--- config.mk ---
export PLATFORM = asap7
export DESIGN_NAME = plcp_framer
export DESIGN_NICKNAME = d
export VERILOG_FILES = /design/src/rtl/plcp_framer.sv
export SDC_FILE = /design/constraint.sdc
export NUM_CORES = 1
export LEC_CHECK = 0
export ABC_AREA = 1
export BUFFER_PORTS_ARGS = -buffer_cell BUFx2_ASAP7_75t_R
export CELL_PAD_IN_SITES_DETAIL_PLACEMENT = 0
export CELL_PAD_IN_SITES_GLOBAL_PLACEMENT = 2
export CORE_MARGIN = 0.75
export CORE_UTILIZATION = 42
export CORNER = BC
export CTS_BUF_LIST = BUFx4_ASAP7_75t_R BUFx8_ASAP7_75t_R
export CTS_CLUSTER_DIAMETER = 40
export DETAILED_ROUTE_END_ITERATION = 7
export PLACE_DENSITY = 0.93
export SKIP_LAST_GASP = 1
export SYNTH_ARGS = -nofsm -noshare
export SYNTH_HDL_FRONTEND = slang
export SYNTH_SLANG_ARGS = --single-unit
export TNS_END_PERCENT = 10
--- constraint.sdc ---
# times in ps, capacitances in fF
create_clock -name clock -period 320 [get_ports clock]
set_input_delay 64 -clock clock [delete_from_list [all_inputs] [get_ports clock]]
set_output_delay 64 -clock clock [all_outputs]
set_load 2 [all_outputs]
--- src/rtl/plcp_framer.sv ---
// Serial 802.11b long-preamble PLCP framer: SYNC, SFD, SIGNAL/SERVICE/LENGTH + CRC-16,
// then PSDU bytes from a one-entry holding buffer, one bit per trigger strobe, LSB first.
//
// state     | meaning
// S_IDLE    | waiting for an accepted start
// S_SYNC    | emitting SYNC_BITS ones
// S_SFD     | emitting 16'hF3A0, bit 0 first
// S_HDR     | emitting SIGNAL, SERVICE, LENGTH, then the complemented CRC-16
// S_PAYLOAD | emitting PSDU bytes, LSB first
// S_STOP    | final bit is on the line; the next strobe closes the frame
module plcp_framer #(
    parameter int         SYNC_BITS    = 128,
    parameter logic [7:0] SIGNAL_CODE  = 8'h0A,
    parameter logic [7:0] SERVICE_CODE = 8'h00
) (
    input  logic        clock,
    input  logic        reset,
    input  logic        trigger,
    input  logic        start,
    input  logic [15:0] length_us,
    input  logic [11:0] payload_bytes,
    input  logic [7:0]  byte_data,
    input  logic        byte_valid,
    output logic        byte_ready,
    output logic        output_data,
    output logic        output_valid,
    output logic        busy,
    output logic        frame_done,
    output logic        underrun
);

    localparam int CW = ($clog2(SYNC_BITS) > 6) ? $clog2(SYNC_BITS) : 6;

    localparam logic [2:0] S_IDLE    = 3'd0;
    localparam logic [2:0] S_SYNC    = 3'd1;
    localparam logic [2:0] S_SFD     = 3'd2;
    localparam logic [2:0] S_HDR     = 3'd3;
    localparam logic [2:0] S_PAYLOAD = 3'd4;
    localparam logic [2:0] S_STOP    = 3'd5;

    localparam logic [15:0]   SFD_WORD  = 16'hF3A0;
    localparam logic [15:0]   CRC_POLY  = 16'h1021;
    localparam logic [CW-1:0] SYNC_LAST = CW'(SYNC_BITS - 1);
    localparam logic [CW-1:0] SFD_LAST  = CW'(15);
    localparam logic [CW-1:0] HDR_LAST  = CW'(47);

    logic [2:0]    state;
    logic [CW-1:0] bit_cnt;
    logic [15:0]   crc;
    logic [15:0]   length_q;
    logic [11:0]   byte_left;
    logic [11:0]   fetch_left;
    logic [7:0]    hold_buf;
    logic          buf_full;
    logic [7:0]    shift_reg;

    logic [31:0] hdr_word;
    logic        xfer;
    logic        step;
    logic        boundary;
    logic        starve;
    logic        start_ok;
    logic        hdr_bit;
    logic        crc_fb;
    logic [7:0]  byte_now;

    assign hdr_word   = {length_q, SERVICE_CODE, SIGNAL_CODE};
    assign busy       = (state != S_IDLE);
    assign byte_ready = ((state == S_HDR) || (state == S_PAYLOAD)) && !buf_full
                        && (fetch_left != 12'd0);
    assign xfer       = byte_valid & byte_ready;
    // frame_done marks the first IDLE cycle, in which a new start is still refused
    assign start_ok   = start && (state == S_IDLE) && !frame_done;
    assign step       = trigger && busy;
    assign boundary   = step && (state == S_PAYLOAD) && (bit_cnt[2:0] == 3'd0);
    assign starve     = boundary && !buf_full && !xfer;
    // a byte arriving on the boundary strobe itself bypasses the empty buffer
    assign byte_now   = buf_full ? hold_buf : (xfer ? byte_data : 8'h00);
    assign hdr_bit    = hdr_word[bit_cnt[4:0]];
    assign crc_fb     = crc[15] ^ hdr_bit;

    always_ff @(posedge clock or posedge reset) begin
        if (reset) begin
            state        <= S_IDLE;
            bit_cnt      <= '0;
            crc          <= 16'hFFFF;
            length_q     <= '0;
            byte_left    <= '0;
            fetch_left   <= '0;
            hold_buf     <= '0;
            buf_full     <= 1'b0;
            shift_reg    <= '0;
            output_data  <= 1'b0;
            output_valid <= 1'b0;
            frame_done   <= 1'b0;
            underrun     <= 1'b0;
        end else begin
            frame_done <= 1'b0;
            if (start_ok) begin
                state      <= S_SYNC;
                bit_cnt    <= '0;
                crc        <= 16'hFFFF;
                length_q   <= length_us;
                byte_left  <= payload_bytes;
                fetch_left <= payload_bytes;
                buf_full   <= 1'b0;
                underrun   <= 1'b0;
            end else begin
                // a starved slot consumes one fetch so late bytes land in the next slot
                if (xfer || starve) begin
                    fetch_left <= fetch_left - 12'd1;
                end
                if (boundary) begin
                    buf_full <= 1'b0;
                end else if (xfer) begin
                    buf_full <= 1'b1;
                    hold_buf <= byte_data;
                end

                if (step) begin
                    output_valid <= 1'b1;
                    case (state)
                        S_SYNC: begin
                            output_data <= 1'b1;
                            if (bit_cnt == SYNC_LAST) begin
                                bit_cnt <= '0;
                                state   <= S_SFD;
                            end else begin
                                bit_cnt <= bit_cnt + CW'(1);
                            end
                        end
                        S_SFD: begin
                            output_data <= SFD_WORD[bit_cnt[3:0]];
                            if (bit_cnt == SFD_LAST) begin
                                bit_cnt <= '0;
                                state   <= S_HDR;
                            end else begin
                                bit_cnt <= bit_cnt + CW'(1);
                            end
                        end
                        S_HDR: begin
                            if (!bit_cnt[5]) begin
                                output_data <= hdr_bit;
                                crc <= {crc[14:0], 1'b0} ^ (crc_fb ? CRC_POLY : 16'h0000);
                            end else begin
                                output_data <= ~crc[15];
                                crc <= {crc[14:0], 1'b1};
                            end
                            if (bit_cnt == HDR_LAST) begin
                                bit_cnt <= '0;
                                state   <= (byte_left == 12'd0) ? S_STOP : S_PAYLOAD;
                            end else begin
                                bit_cnt <= bit_cnt + CW'(1);
                            end
                        end
                        S_PAYLOAD: begin
                            if (bit_cnt[2:0] == 3'd0) begin
                                output_data <= byte_now[0];
                                shift_reg   <= {1'b0, byte_now[7:1]};
                                if (starve) begin
                                    underrun <= 1'b1;
                                end
                            end else begin
                                output_data <= shift_reg[0];
                                shift_reg   <= {1'b0, shift_reg[7:1]};
                            end
                            if (bit_cnt[2:0] == 3'd7) begin
                                bit_cnt   <= '0;
                                byte_left <= byte_left - 12'd1;
                                if (byte_left == 12'd1) begin
                                    state <= S_STOP;
                                end
                            end else begin
                                bit_cnt <= bit_cnt + CW'(1);
                            end
                        end
                        S_STOP: begin
                            output_data  <= 1'b0;
                            output_valid <= 1'b0;
                            frame_done   <= 1'b1;
                            state        <= S_IDLE;
                        end
                        default: begin
                            state <= S_IDLE;
                        end
                    endcase
                end
            end
        end
    end

endmodule

# Word-level counts from Yosys, hierarchy flattened
# Memory sizes are Yosys's and may differ from the RTL's.
# Index checks and enable logic that the tools add are counted.
word_totals:
  input_bits: 41
  ramBits: 0
  ff_bits: 87
  wordCells: 126
  latchBits: 0
  mem_count: 1
  romBits: 16
classes:
  muxes: 48
  n_eq_ne: 15
  n_shift: 0
  n_reduce_logical: 38
  n_addsub: 3
  div: 0
  multipliers: 0
  n_bitwise: 6
  order_cmp: 2
memory_table:
  columns: ["memory", "depth", "word_bits", "read_ports", "rd_clocked_by_memory_dff", "write_ports", "line", "text"]
  rows:
  - ["(name not given)", 16, 1, 1, 0, 0, "133", "output_data <= SFD_WORD[bit_cnt[3:0]];"]
ops:
  columns: ["op", "count"]
  rows:
  - ["$mux W12", 6]
  - ["$mux W16", 4]
  - ["$mux W7", 7]
  - ["$pmux W7 S4", 1]
  - ["$sub A12 B1 Y12 const B", 2]
  - ["$mux W3", 7]
  - ["$mux W1", 17]
  - ["$mux W8", 2]
  - ["$xor A16 B13 Y16", 1]
  - ["$reduce_bool A2 Y1", 7]
  - ["$mux W13", 1]
  - ["$eq A12 B1 Y1 const B", 1]
  - ["$logic_not A12 Y1", 1]
  - ["$pmux W3 S4", 1]
  - ["$reduce_and A3 Y1", 4]
  - ["$reduce_bool A12 Y1", 1]
  - ["$reduce_bool A5 Y1", 2]
  - ["$eq A3 B3 Y1 const B", 3]
  - ["$logic_and A1 B1 Y1", 9]
  - ["$ne A3 B2 Y1 const B", 3]
  - ["$add A7 B1 Y7 const B", 1]
  - ["$eq A7 B4 Y1 const B", 1]
  - ["$eq A7 B6 Y1 const B", 1]
  - ["$eq A7 B7 Y1 const B", 1]
  - ["17 further kinds", 28]

# Logic depth before layout (Yosys ltp)
# Gate-level depths: netlist (run 1).
logic_depth:
  word_depth: 12
  ltp_mapped: 13
  depth_no_buf: 12

# Least setup slack after synthesis (run 1)
# No wires, ideal clock.
synth_timing:
  kind: "reg-to-reg"
  from: "reg state[2]"
  to: "reg fetch_left[9]"
  setup_ps: 14.6
  slack_ps: 78.7
  stages_incl_launch_ff: 12
  t_arrival_ps: 226.6
  path_buffers: 2
  required_ps: 305.4
  cell_sequence: "DFFASRHQNx1 -> INVx2 -> AND3x1 -> BUFx6f -> INVx5 -> NAND2x2 -> NAND2x1 -> AOI21x1 -> NAND2x2 -> NAND3x2 -> BUFx3 -> OA21x2"
synth_via:
  elab_chain_cells: 9
synth_rtl:
  columns: ["item", "line", "text"]
  rows:
  - ["start: declaration", "47", "logic [2:0] state;"]
  - ["start signal: assignment", "151", "state <= (byte_left == 12'd0) ? S_STOP : S_PAYLOAD;"]
  - ["$eq A3 B2 Y1 or $eq A3 B3 Y1 (tied branches)", "69", "assign byte_ready = ((state == S_HDR) || (state == S_PAYLOAD)) && !buf_full"]
  - ["$logic_or A1 B1 Y1 *", "69", null]
  - ["$logic_and A1 B1 Y1 *", "69", null]
  - ["$logic_and A1 B1 Y1 *", "70", "&& (fetch_left != 12'd0);"]
  - ["via byte_ready", "24", "output logic byte_ready,"]
  - ["$and A1 B1 Y1 *", "71", "assign xfer = byte_valid & byte_ready;"]
  - ["$logic_not A1 Y1", "76", "assign starve = boundary && !buf_full && !xfer;"]
  - ["$logic_and A1 B1 Y1", "76", null]
  - ["$logic_or A1 B1 Y1 *", "110", "if (xfer || starve) begin"]
  - ["$reduce_bool A2 Y1 (no source line) *", null, null]
  - ["end signal: assignment", "105", "fetch_left <= payload_bytes;"]
  - ["end signal: assignment", "111", "fetch_left <= fetch_left - 12'd1;"]
  - ["end: declaration", "52", "logic [11:0] fetch_left;"]
# Mark *: on every way through the listed nets, which the timed path passes. The rest lies on a longest branch.
# A chain may end at the register's enable or synchronous reset.

# Final worst setup path (run 1)
layout_timing:
  from: "reg state[2]"
  to: "out byte_ready"
layout_via:
  elab_chain_cells: 4
layout_rtl:
  columns: ["item", "line"]
  rows:
  - ["$eq A3 B2 Y1 or $eq A3 B3 Y1 (tied branches)", "69"]
  - ["$logic_or A1 B1 Y1 *", "69"]
  - ["$logic_and A1 B1 Y1 *", "69"]
  - ["$logic_and A1 B1 Y1 *", "70"]
  - ["end: declaration", "24"]
# Every way passes the cells marked *; elsewhere a longest branch is shown, timed or not.

==> results of run 1 <==
[critical path, stage by stage, from the launching register on]
cell         delay [ps]
DFFASRHQNx1          56
INVx2                14
AND3x1               47
INVx5                11
NAND2x2              11
NAND2x1               9
AOI21x1              20
BUFx2                21
[stage by stage]
step                utilization  total power, mW  setup slack, ps  cells  cell area, um2
detailed placement        0.475             2.06             45.4    760            83.8
finish                    0.484             2.29             16.6    776            85.5
CTS                       0.484             2.30             14.4    776            85.5
global route              0.484             2.39             4.34    776            85.5
global placement          0.475             2.04             51.2    760            83.8
floorplan                     -             1.96             13.3    629            78.8
[kinds of logic (layout without fill, tap and decap cells)]
| group | count (synthesis) | in the layout | share of synthesized area |
|---|---|---|---|
| and+or+nand+nor | 186 | 186 | 0.230 |
| buffers and inverters | 90 | 139 | 0.0681 |
| DFF | 86 | 86 | 0.434 |
| xor gates and xnor gates | 11 | 11 | 0.0235 |
| other | 1 | 86 | 0.000582 |
| AOI/OAI and AO/OA | 170 | 170 | 0.244 |
[Yosys cell counts, types with 2 or more instances]
master | instances | area [um2]
NAND2x1 | 39 | 3.41
NAND3x1 | 2 | 0.321
XNOR2x2 | 8 | 1.28
NOR2x1 | 75 | 6.56
AND2x2 | 25 | 2.19
OR2x2 | 3 | 0.262
AO21x1 | 69 | 6.04
AO32x1 | 2 | 0.233
BUFx2 | 14 | 1.02
INVx2 | 3 | 0.175
AND4x1 | 5 | 0.510
BUFx3 | 4 | 0.350
INVx1 | 64 | 2.80
AOI21x1 | 18 | 2.10
OA21x2 | 23 | 2.35
NOR2x2 | 2 | 0.292
NOR3x1 | 3 | 0.481
DFFASRHQNx1 | 86 | 32.6
OAI22x1 | 7 | 1.02
OAI21x1 | 21 | 2.45
BUFx6f | 2 | 0.292
AO22x1 | 3 | 0.394
NAND2x2 | 3 | 0.437
XOR2x2 | 3 | 0.481
AND3x1 | 24 | 2.10
AOI22x1 | 17 | 2.48
AO21x2 | 7 | 0.714
OR4x1 | 3 | 0.306
[final timing paths]
kind / start / endpoint / slack, ps / cells past startpoint
worst max-delay path: state[2]$_DFFE_PP0P_ / byte_ready / 17 / 7
min in group asynchronous: reset / crc[15]$_DFFE_PP1P_ / 35 / 2
worst min register to register: crc[5]$_DFFE_PP1P_ / crc[6]$_DFFE_PP1P_ / 37 / 1
worst max register to register: state[2]$_DFFE_PP0P_ / fetch_left[0]$_DFFE_PP0P_ / 42 / 10
max in group asynchronous: reset / fetch_left[1]$_DFFE_PP0P_ / 212 / 3
worst min-delay path: length_us[11] / length_q[11]$_DFFE_PP0P_ / 25 / 2
[layout make-up]
| type | count | area, um2 |
|---|---|---|
| fillers | 987 | 91.0 |
| clock inverters | 5 | 0.408 |
| well taps | 98 | 2.86 |
| tie cells | 86 | 3.76 |
| repair buffers | 55 | 4.20 |
| multi-input cells | 367 | 37.3 |
| flip-flops and latches | 86 | 32.6 |
| clock buffers | 11 | 1.20 |
| inverters | 68 | 3.09 |
[power breakdown]
| group | internal (mW) | switching (mW) | total, mW |
|---|---|---|---|
| clock network | 0.0980 | 0.146 | 0.244 |
| registers | 0.616 | 0.186 | 0.802 |
| logic | 0.580 | 0.665 | 1.24 |
[layout by cell type, fill, tap and decap left out, types with 23 or more instances in the layout]
| cell type | count |
|---|---|
| AND2x2 | 25 |
| INVx1 | 63 |
| BUFx2 | 46 |
| NOR2x1 | 75 |
| NAND2x1 | 39 |
| TIEHIx1 | 86 |
| AND3x1 | 24 |
| DFFASRHQNx1 | 86 |
| OA21x2 | 23 |
| AO21x1 | 69 |
[routing by layer]
layer	up-vias	share of wire
M1	1970	-
M2	2881	0.41
M3	217	0.49
M4	37	0.068
M5	0	0.030
M6	0	0
M7	-	0
==> metrics.md, run 1 <==
| Metric | Value |
|---|---|
| Unrepaired setup endpoints after global routing | `false` |
| Drt pass-1 iters | `2` |
| Grt ovf | `0` |
| Pleak | `41.9 nW` |
| Sequential-to-total area share from yosys stat | `0.434` |
| DRT M2 WL | `554 um` |
| Worst Max-Slew Pin Slew | `108 ps` |
| Maximum VDD drop | `5.65 mV` |
| Syn_area_per_cell | `0.138 um2` |
| GR Layer Usage M4 | `0.0198` |
| Total routed wirelength | `1.35 mm` |
| Crit path time final | `303 ps` |
| GR peak layer | `M2` |
| Element type at the critical path end | `output port` |
| Clock tree from TritonCTS | `done` |
| Ratio of cells with drive above 1 in the final layout | `0.224` |
| FF+latch count, synth | `86` |
| I/O Buffers | `46` |
| Die Span Y | `14.9 um` |
| Mapped Area | `75.1 um2` |
| Via Count | `5105` |
| M4 wire len | `91 um` |
| Hold Buf Count CTS | `0` |
| Rows | `49` |
| Fin nets | `714` |
| Ys async rst share | `1.00` |
| Initial Util | `0.426` |
| Ports | `47` |
| Status | `complete, no violations` |
| Clock root cell | `BUFx4` |
| H-Tree Depth | `3` |
| Residual DRC | `0` |
| Period utilization | `0.948` |
| Clock skew | `3.66 ps` |
| Final Setup Violations | `0` |
| Vias in the first global route | `4865` |
| Worst EP required | `256 ps` |
| M3 wirelength from detailed routing | `660 um` |
| CP Max Fanout | `8` |
| Biggest regs | `crc (16), length_q (16)` |
| DP HPWL | `995 um` |
| Reg clk slew, reported paths | `21 ps` |
| Synthesized netlist cell count | `544` |
| Inserted Diodes | `0` |
| CTS Buf Count | `9` |
| Max-Cap Viols | `0` |
| Worst Path Arrival | `239 ps` |
| Syn. warnings | `1` |
| First-pass GRT wire length | `2.29 mm` |
| Max-slew violation count | `0` |
| M2 Usage GRT | `0.184` |
| Initial DRC Count | `82` |
| Setup tns final | `0 ps` |
| Post-CTS Setup Repair Bufs | `0` |
| Max clock buf depth | `2` |
| Max Clk Rate | `3300 MHz` |
| Core area | `176 um2` |
| Min Hold Slack | `24.9 ps` |
| Routability cong. | `0.549` |
| Tot GR Track Use | `0.0780` |
| Post-CTS Resized | `0` |
| Routing usage on M3 | `0.152` |
| Die Area | `221 um2` |
| Die Width | `14.9 um` |
| Power Dens Cells | `26800 nW/um2` |
| Worst-Skew Late Latency | `49 ps` |
| Hold Violations, Final | `0` |
| Slew HR | `0.662` |
| Synth cell types | `37` |
| Final antenna-violating net count | `0` |
| Crit path kind | `flip-flop to output port` |
| Synth Flop Type | `DFFASRHQNx1` |
| Average wire per standard cell | `1.74 um` |
| Setup crit start kind | `flip-flop` |
| Vias per cell | `6.58` |
| Clock sink count | `86` |
| Largest net degree at the start of global routing | `44` |
| Hold Crit Class | `primary input to flip-flop` |
| Syn-to-layout area delta | `13.8%` |
Note: power is estimated with default switching activity, not from simulation.
==> run 2, diff against run 1 <==
--- a/config.mk
+++ b/config.mk
@@ -7,7 +7,7 @@
 export LEC_CHECK = 0
 export ABC_AREA = 1
 export BUFFER_PORTS_ARGS = -buffer_cell BUFx2_ASAP7_75t_R
-export CELL_PAD_IN_SITES_DETAIL_PLACEMENT = 0
+export CELL_PAD_IN_SITES_DETAIL_PLACEMENT = 1
 export CELL_PAD_IN_SITES_GLOBAL_PLACEMENT = 2
 export CORE_MARGIN = 0.75
 export CORE_UTILIZATION = 42
==> metrics.md, run 2 (synthesized netlist as in run 1, its figures left out) <==
| Metric | Value |
|---|---|
| I/O Buffers | `46 (unchanged)` |
| DP Cell Count | `760 (unchanged)` |
| Ports | `47 (unchanged)` |
| Drt pass-1 iters | `3 (+1)` |
| Clock tree from TritonCTS | `done` |
| Commonest cells after routing, fill and taps aside | `DFFASRHQNx1, TIEHIx1, NOR2x1` |
| Max-Cap Viols | `0 (unchanged)` |
| Unrepaired setup endpoints after global routing | `false` |
| Hold Buf Count CTS | `0 (unchanged)` |
| Hold Violations, Final | `0 (unchanged)` |
| M3 wirelength from detailed routing | `734 um (+11%)` |
| Worst-Skew Late Latency | `49 ps (about the same)` |
| Vias in the first global route | `5117 (+5.2%)` |
| Max clock buf depth | `2 (unchanged)` |
| Worst Max-Slew Pin Slew | `105 ps (-3.32 ps)` |
| Hold Crit Class | `primary input to flip-flop` |
| Pleak | `41.8 nW (-0.18%)` |
| CP Max Fanout | `8 (unchanged)` |
| Crit path kind | `flip-flop to output port` |
| Power Dens Cells | `26800 nW/um2 (+0.15%)` |
| Element type at the critical path end | `output port` |
| Average wire per standard cell | `1.84 um (+6.2%)` |
| Crit path time final | `305 ps (+1.58 ps)` |
| Ratio of cells with drive above 1 in the final layout | `0.224 (unchanged)` |
| Die Span Y | `14.9 um (unchanged)` |
| Slew HR | `0.672 (+0.0104)` |
| Largest net degree at the start of global routing | `44 (unchanged)` |
| Post-CTS Resized | `0 (unchanged)` |
| Clock sink count | `86 (unchanged)` |
| Setup crit start kind | `flip-flop` |
| Status | `complete, no violations` |
| Biggest regs | `crc (16), length_q (16)` |
| Inserted Diodes | `0 (unchanged)` |
| Post-CTS Setup Repair Bufs | `0 (unchanged)` |
| Reg clk slew, reported paths | `19 ps (about the same)` |
| Max-slew violation count | `0 (unchanged)` |
| Period utilization | `0.953 (+0.00493)` |
| DR top layer | `M5` |
| Worst Path Arrival | `241 ps (+2 ps)` |
| Rows | `49 (unchanged)` |
| Die Area | `221 um2 (unchanged)` |
| Grt ovf | `0 (unchanged)` |
| Clock root cell | `BUFx4` |
| Tot GR Track Use | `0.0832 (+0.00518)` |
| H-Tree Depth | `3 (unchanged)` |
| Power Total | `2.29 mW (about the same)` |
| Total routed wirelength | `1.43 mm (+6.2%)` |
| Initial DRC Count | `144 (+76%)` |
| DP HPWL | `1.07 mm (+8.0%)` |
| Die Width | `14.9 um (unchanged)` |
| Via Count | `5080 (-0.49%)` |
| Maximum VDD drop | `5.80 mV (+2.7%)` |
| DRT M2 WL | `576 um (+4.0%)` |
| Worst EP required | `256 ps (about the same)` |
| CTS Buf Count | `9 (unchanged)` |
| Fin nets | `714 (unchanged)` |
| Final antenna-violating net count | `0 (unchanged)` |
| Clock skew | `3.45 ps (-0.212 ps)` |
| Core area | `176 um2 (unchanged)` |
| First-pass GRT wire length | `2.42 mm (+5.7%)` |
| Routability cong. | `0.549 (unchanged)` |
| Initial Util | `0.426 (unchanged)` |
| M4 wire len | `84 um (-7.7%)` |
| Final Setup Violations | `0 (unchanged)` |
| Max Clk Rate | `3280 MHz (-0.52%)` |
| Vias per cell | `6.55 (-0.49%)` |
| Finished Layout Cells | `776 (unchanged)` |
| Syn-to-layout area delta | `13.7% (about the same)` |
| Residual DRC | `0 (unchanged)` |
| Setup tns final | `0 ps (unchanged)` |
[run 2: cell types whose count changed in the layout (fill, tap and decap cells not counted), sizes merged]
cell	change
BUF	-1
INV	+1
[run 2: worst max-delay path: stages (launching register included)]
cell and delay (ps):
DFFASRHQNx1 57, INVx2 14, AND3x1 48, INVx5 11, NAND2x2 11, NAND2x1 9, AOI21x1 20, BUFx2 21
[run 2: path summary, 6_finish.rpt]
| check | from | end | slack, ps | cells past startpoint |
|---|---|---|---|---|
| worst max-delay path | state[2]$_DFFE_PP0P_ | byte_ready | 15 | 7 |
| worst min-delay path | length_us[11] | length_q[11]$_DFFE_PP0P_ | 26 | 2 |
| worst max register to register | state[2]$_DFFE_PP0P_ | fetch_left[0]$_DFFE_PP0P_ | 38 | 10 |
| worst min register to register | crc[5]$_DFFE_PP1P_ | crc[6]$_DFFE_PP1P_ | 36 | 1 |
| max in group asynchronous | reset | byte_left[0]$_DFFE_PP0P_ | 213 | 3 |
| min in group asynchronous | reset | crc[15]$_DFFE_PP1P_ | 35 | 2 |
[run 2: area by class of cell]
cell class	count	area, um2
Inverter	68	3.09
Timing Repair Buffer	55	4.20
Clock buffer	10	1.09
Sequential cell	86	32.6
Tap cell	98	2.86
Clock inverter	6	0.437
Multi-Input combinational cell	367	37.3
Fill cell	1202	91.1
Tie cell	86	3.76
[run 2: metrics by stage]
step,setup WS (ps),util,hold slack (ps),cell area [um2]
3_3_place_gp,51.2,0.475,38.8,83.8
3_5_place_dp,42.5,0.475,38.9,83.8
2_1_floorplan,13.3,-,37.4,78.8
4_1_cts,13.6,0.484,24.3,85.4
5_1_grt,3.33,0.484,22.3,85.4
6_report,15.1,0.484,25.9,85.4
[run 2: power breakdown]
| group | total [mW] | switching [mW] | internal [mW] |
|---|---|---|---|
| Sequential | 0.802 | 0.186 | 0.616 |
| Combinational | 1.25 | 0.673 | 0.580 |
| Clock | 0.236 | 0.146 | 0.0905 |
[run 2: layer usage]
layer	track usage	up-vias
M7	0	-
M6	0	0
M5	0.0227	0
M4	0.0216	37
M3	0.171	180
M2	0.189	2894
M1	-	1969
==> run 3, diff against run 2 <==
--- a/config.mk
+++ b/config.mk
@@ -5,12 +5,11 @@
 export SDC_FILE = /design/constraint.sdc
 export NUM_CORES = 1
 export LEC_CHECK = 0
-export ABC_AREA = 1
 export BUFFER_PORTS_ARGS = -buffer_cell BUFx2_ASAP7_75t_R
 export CELL_PAD_IN_SITES_DETAIL_PLACEMENT = 1
 export CELL_PAD_IN_SITES_GLOBAL_PLACEMENT = 2
 export CORE_MARGIN = 0.75
-export CORE_UTILIZATION = 42
+export CORE_UTILIZATION = 43
 export CORNER = BC
 export CTS_BUF_LIST = BUFx4_ASAP7_75t_R BUFx8_ASAP7_75t_R
 export CTS_CLUSTER_DIAMETER = 40
==> metrics.md, run 3 <==
| Metric | Value |
|---|---|
| Status | `complete, no violations` |
| Clock root cell | `BUFx4` |
| Mapped Area | `70.3 um2 (-6.4%)` |
| Multi-input gate area | `34.3 um2 (-8.2%)` |
| Initial Util | `0.435 (+0.00913)` |
| Grt ovf | `0 (unchanged)` |
| Residual DRC | `0 (unchanged)` |
| Post-CTS Resized | `0 (unchanged)` |
| Hold Crit Class | `primary input to flip-flop` |
| Via Count | `4801 (-5.5%)` |
| Maximum VDD drop | `4.51 mV (-22%)` |
| Tot GR Track Use | `0.0841 (+0.000890)` |
| Die Span Y | `14.3 um (-3.9%)` |
| Post-synth top area share | `0.464 (+0.0296)` |
| Worst Max-Slew Pin Slew | `117 ps (+11.9 ps)` |
| Syn. warnings | `1 (unchanged)` |
| M3 wirelength from detailed routing | `686 um (-6.5%)` |
| Cell with the most instances after synthesis | `DFFASRHQNx1` |
| H-Tree Depth | `3 (unchanged)` |
| Commonest cells in the netlist | `DFFASRHQNx1, AO21x1, NAND2x1, OA21x2, AND2x2` |
| Ports | `47 (unchanged)` |
| Min Hold Slack | `28.2 ps (+2.31 ps)` |
| Reg area | `32.6 um2 (unchanged)` |
| Worst EP required | `256 ps (about the same)` |
| Die Area | `204 um2 (-7.7%)` |
| Setup crit start kind | `flip-flop` |
| First-pass GRT wire length | `2.27 mm (-5.8%)` |
| Pleak | `42.3 nW (+1.1%)` |
| Syn_area_per_cell | `0.152 um2 (+10%)` |
| Period utilization | `0.940 (-0.0131)` |
| Element type at the critical path end | `output port` |
| CTS Buf Count | `9 (unchanged)` |
| Max clock buf depth | `2 (unchanged)` |
| M4 wire len | `100 um (+19%)` |
| CP startpoint | `fetch_left[0]$_DFFE_PP0P_` |
| Max Clk Rate | `3330 MHz (+1.4%)` |
| Worst setup endpoint | `byte_ready` |
| Average wire per standard cell | `1.97 um (+6.6%)` |
| Largest net degree at the start of global routing | `62 (+41%)` |
| Worst-Skew Late Latency | `48 ps (about the same)` |
| Vias per cell | `6.98 (+6.6%)` |
| Synthesized netlist cell count | `463 (-15%)` |
| DRT M2 WL | `535 um (-7.1%)` |
| Inserted Diodes | `0 (unchanged)` |
| Biggest regs | `crc (16), length_q (16)` |
| FF-to-FF Start | `state[1]$_DFFE_PP0P_` |
| Clock tree from TritonCTS | `done` |
| Crit path time final | `301 ps (-4.19 ps)` |
| FF+latch count, synth | `86 (unchanged)` |
| Routability cong. | `0.541 (-1.5%)` |
| Max-Cap Viols | `0 (unchanged)` |
| Post-CTS Setup Repair Bufs | `0 (unchanged)` |
| Worst Reg-to-Reg Cells | `7 (-3)` |
| Largest area contributor in the netlist | `DFFASRHQNx1` |
| Fin nets | `630 (-12%)` |
| CP Max Fanout | `6 (-2)` |
| Crit path kind | `flip-flop to output port` |
| Reg clk slew, reported paths | `19 ps (about the same)` |
| Drt pass-1 iters | `4 (+1)` |
| Worst Path Arrival | `237 ps (-4 ps)` |
| Sequential-to-total area share from yosys stat | `0.464 (+0.0296)` |
| Clock sink count | `86 (unchanged)` |
| Synth cell types | `37 (unchanged)` |
| I/O Buffers | `46 (unchanged)` |
| Clock skew | `3.45 ps (+0.00181 ps)` |
| Fillers | `1073 (-11%)` |
| Hold Violations, Final | `0 (unchanged)` |
| Final Setup Violations | `0 (unchanged)` |
| Rows | `47 (-4.1%)` |
| Power Dens Cells | `25700 nW/um2 (-4.1%)` |
| Die Width | `14.3 um (-3.9%)` |
| Reg-to-reg slack, setup | `53 ps (+15 ps)` |
| DP HPWL | `988 um (-8.1%)` |
| Synth Flop Type | `DFFASRHQNx1` |
| Core area | `162 um2 (-8.4%)` |
| Commonest cells after routing, fill and taps aside | `DFFASRHQNx1, TIEHIx1, BUFx2` |
| Max-slew violation count | `0 (unchanged)` |
| Setup tns final | `0 ps (unchanged)` |
| Top post-synthesis cells by area | `DFFASRHQNx1, AO21x1, NAND2x1` |
| Unrepaired setup endpoints after global routing | `false` |
| Hold Buf Count CTS | `0 (unchanged)` |
| Ratio of cells with drive above 1 in the final layout | `0.320 (+0.0957)` |
| FF-to-FF End | `fetch_left[3]$_DFFE_PP0P_` |
| Total routed wirelength | `1.35 mm (-5.5%)` |
| Slew HR | `0.635 (-0.0371)` |
| Vias in the first global route | `4642 (-9.3%)` |
| Final antenna-violating net count | `0 (unchanged)` |
| Ys async rst share | `1.00 (unchanged)` |
| Initial DRC Count | `211 (+47%)` |
| Syn-to-layout area delta | `14.7%` |
==> run 3: cell count changes in the layout (fill, tap and decap cells not counted), sizes merged, moves of 9 or more <==
cell / change
AOI21: -12
XNOR2: +16
AND4: +16
OAI21: -16
INV: -48
AND2: +9
OA21: +9
AO21: -27
NOR2: -70
OA211: +13
==> run 3: worst max-delay path, cell delays in order, from the launching register on <==
cell         delay, ps
DFFASRHQNx1         58
AND4x1              32
AND4x2              39
NAND2x2             11
OA211x2             29
BUFx2               16
==> run 3: kinds of logic after synthesis <==
kind of cell / after synthesis / synth area share
XOR/XNOR: 24 / 0.0562
flip-flops: 86 / 0.464
AND/OR/NAND/NOR: 161 / 0.214
other: 1 / 0.000622
buffers and inverters: 52 / 0.0479
AO/OA/AOI/OAI: 139 / 0.217
==> run 3: stage by stage <==
stage | power, mW | area, um2 | cells | worst slack [ps] | util
3_5_place_dp | 1.84 | 79.0 | 672 | 56.9 | 0.488
2_1_floorplan | 1.74 | 74.0 | 548 | 13.3 | -
3_3_place_gp | 1.82 | 79.0 | 672 | 61.8 | 0.488
4_1_cts | 2.08 | 80.6 | 688 | 18.6 | 0.499
5_1_grt | 2.15 | 80.6 | 688 | 12.2 | 0.499
6_report | 2.08 | 80.6 | 688 | 19.3 | 0.499
==> run 3: worst min path at each step <==
stage / endpoint / slack (ps) / from / cells after the start
2_1_floorplan: crc[13]$_DFFE_PP1P_ / 36 / crc[12]$_DFFE_PP1P_ / 1
3_3_place_gp: crc[6]$_DFFE_PP1P_ / 37 / crc[5]$_DFFE_PP1P_ / 1
3_5_place_dp: crc[6]$_DFFE_PP1P_ / 38 / crc[5]$_DFFE_PP1P_ / 1
4_1_cts: length_q[2]$_DFFE_PP0P_ / 27 / length_us[2] / 2
5_1_grt: length_q[13]$_DFFE_PP0P_ / 25 / length_us[13] / 2
6_report: length_q[2]$_DFFE_PP0P_ / 28 / length_us[2] / 2
==> run 3: area by class of cell <==
cell class / count / share of cell area
multi-input combinational: 324 / 0.425
sequential: 86 / 0.404
timing repair buffer: 57 / 0.0550
tie: 86 / 0.0467
tap: 94 / 0.0340
clock buffer: 15 / 0.0199
inverter: 25 / 0.0141
clock inverter: 1 / 0.000723
==> run 3: power breakdown <==
group	internal [mW]	switching, mW	leakage, nW
sequential	0.666	0.216	10.5
combinational	0.504	0.440	30.6
clock	0.119	0.132	1.25
total	1.29	0.787	42.3
==> run 3: layer usage <==
layer	track usage	up-vias	share of wire
M1	-	1793	-
M2	0.194	2769	0.40
M3	0.170	210	0.51
M4	0.0211	29	0.074
M5	0.0245	0	0.022
M6	0	0	0
M7	0	-	0
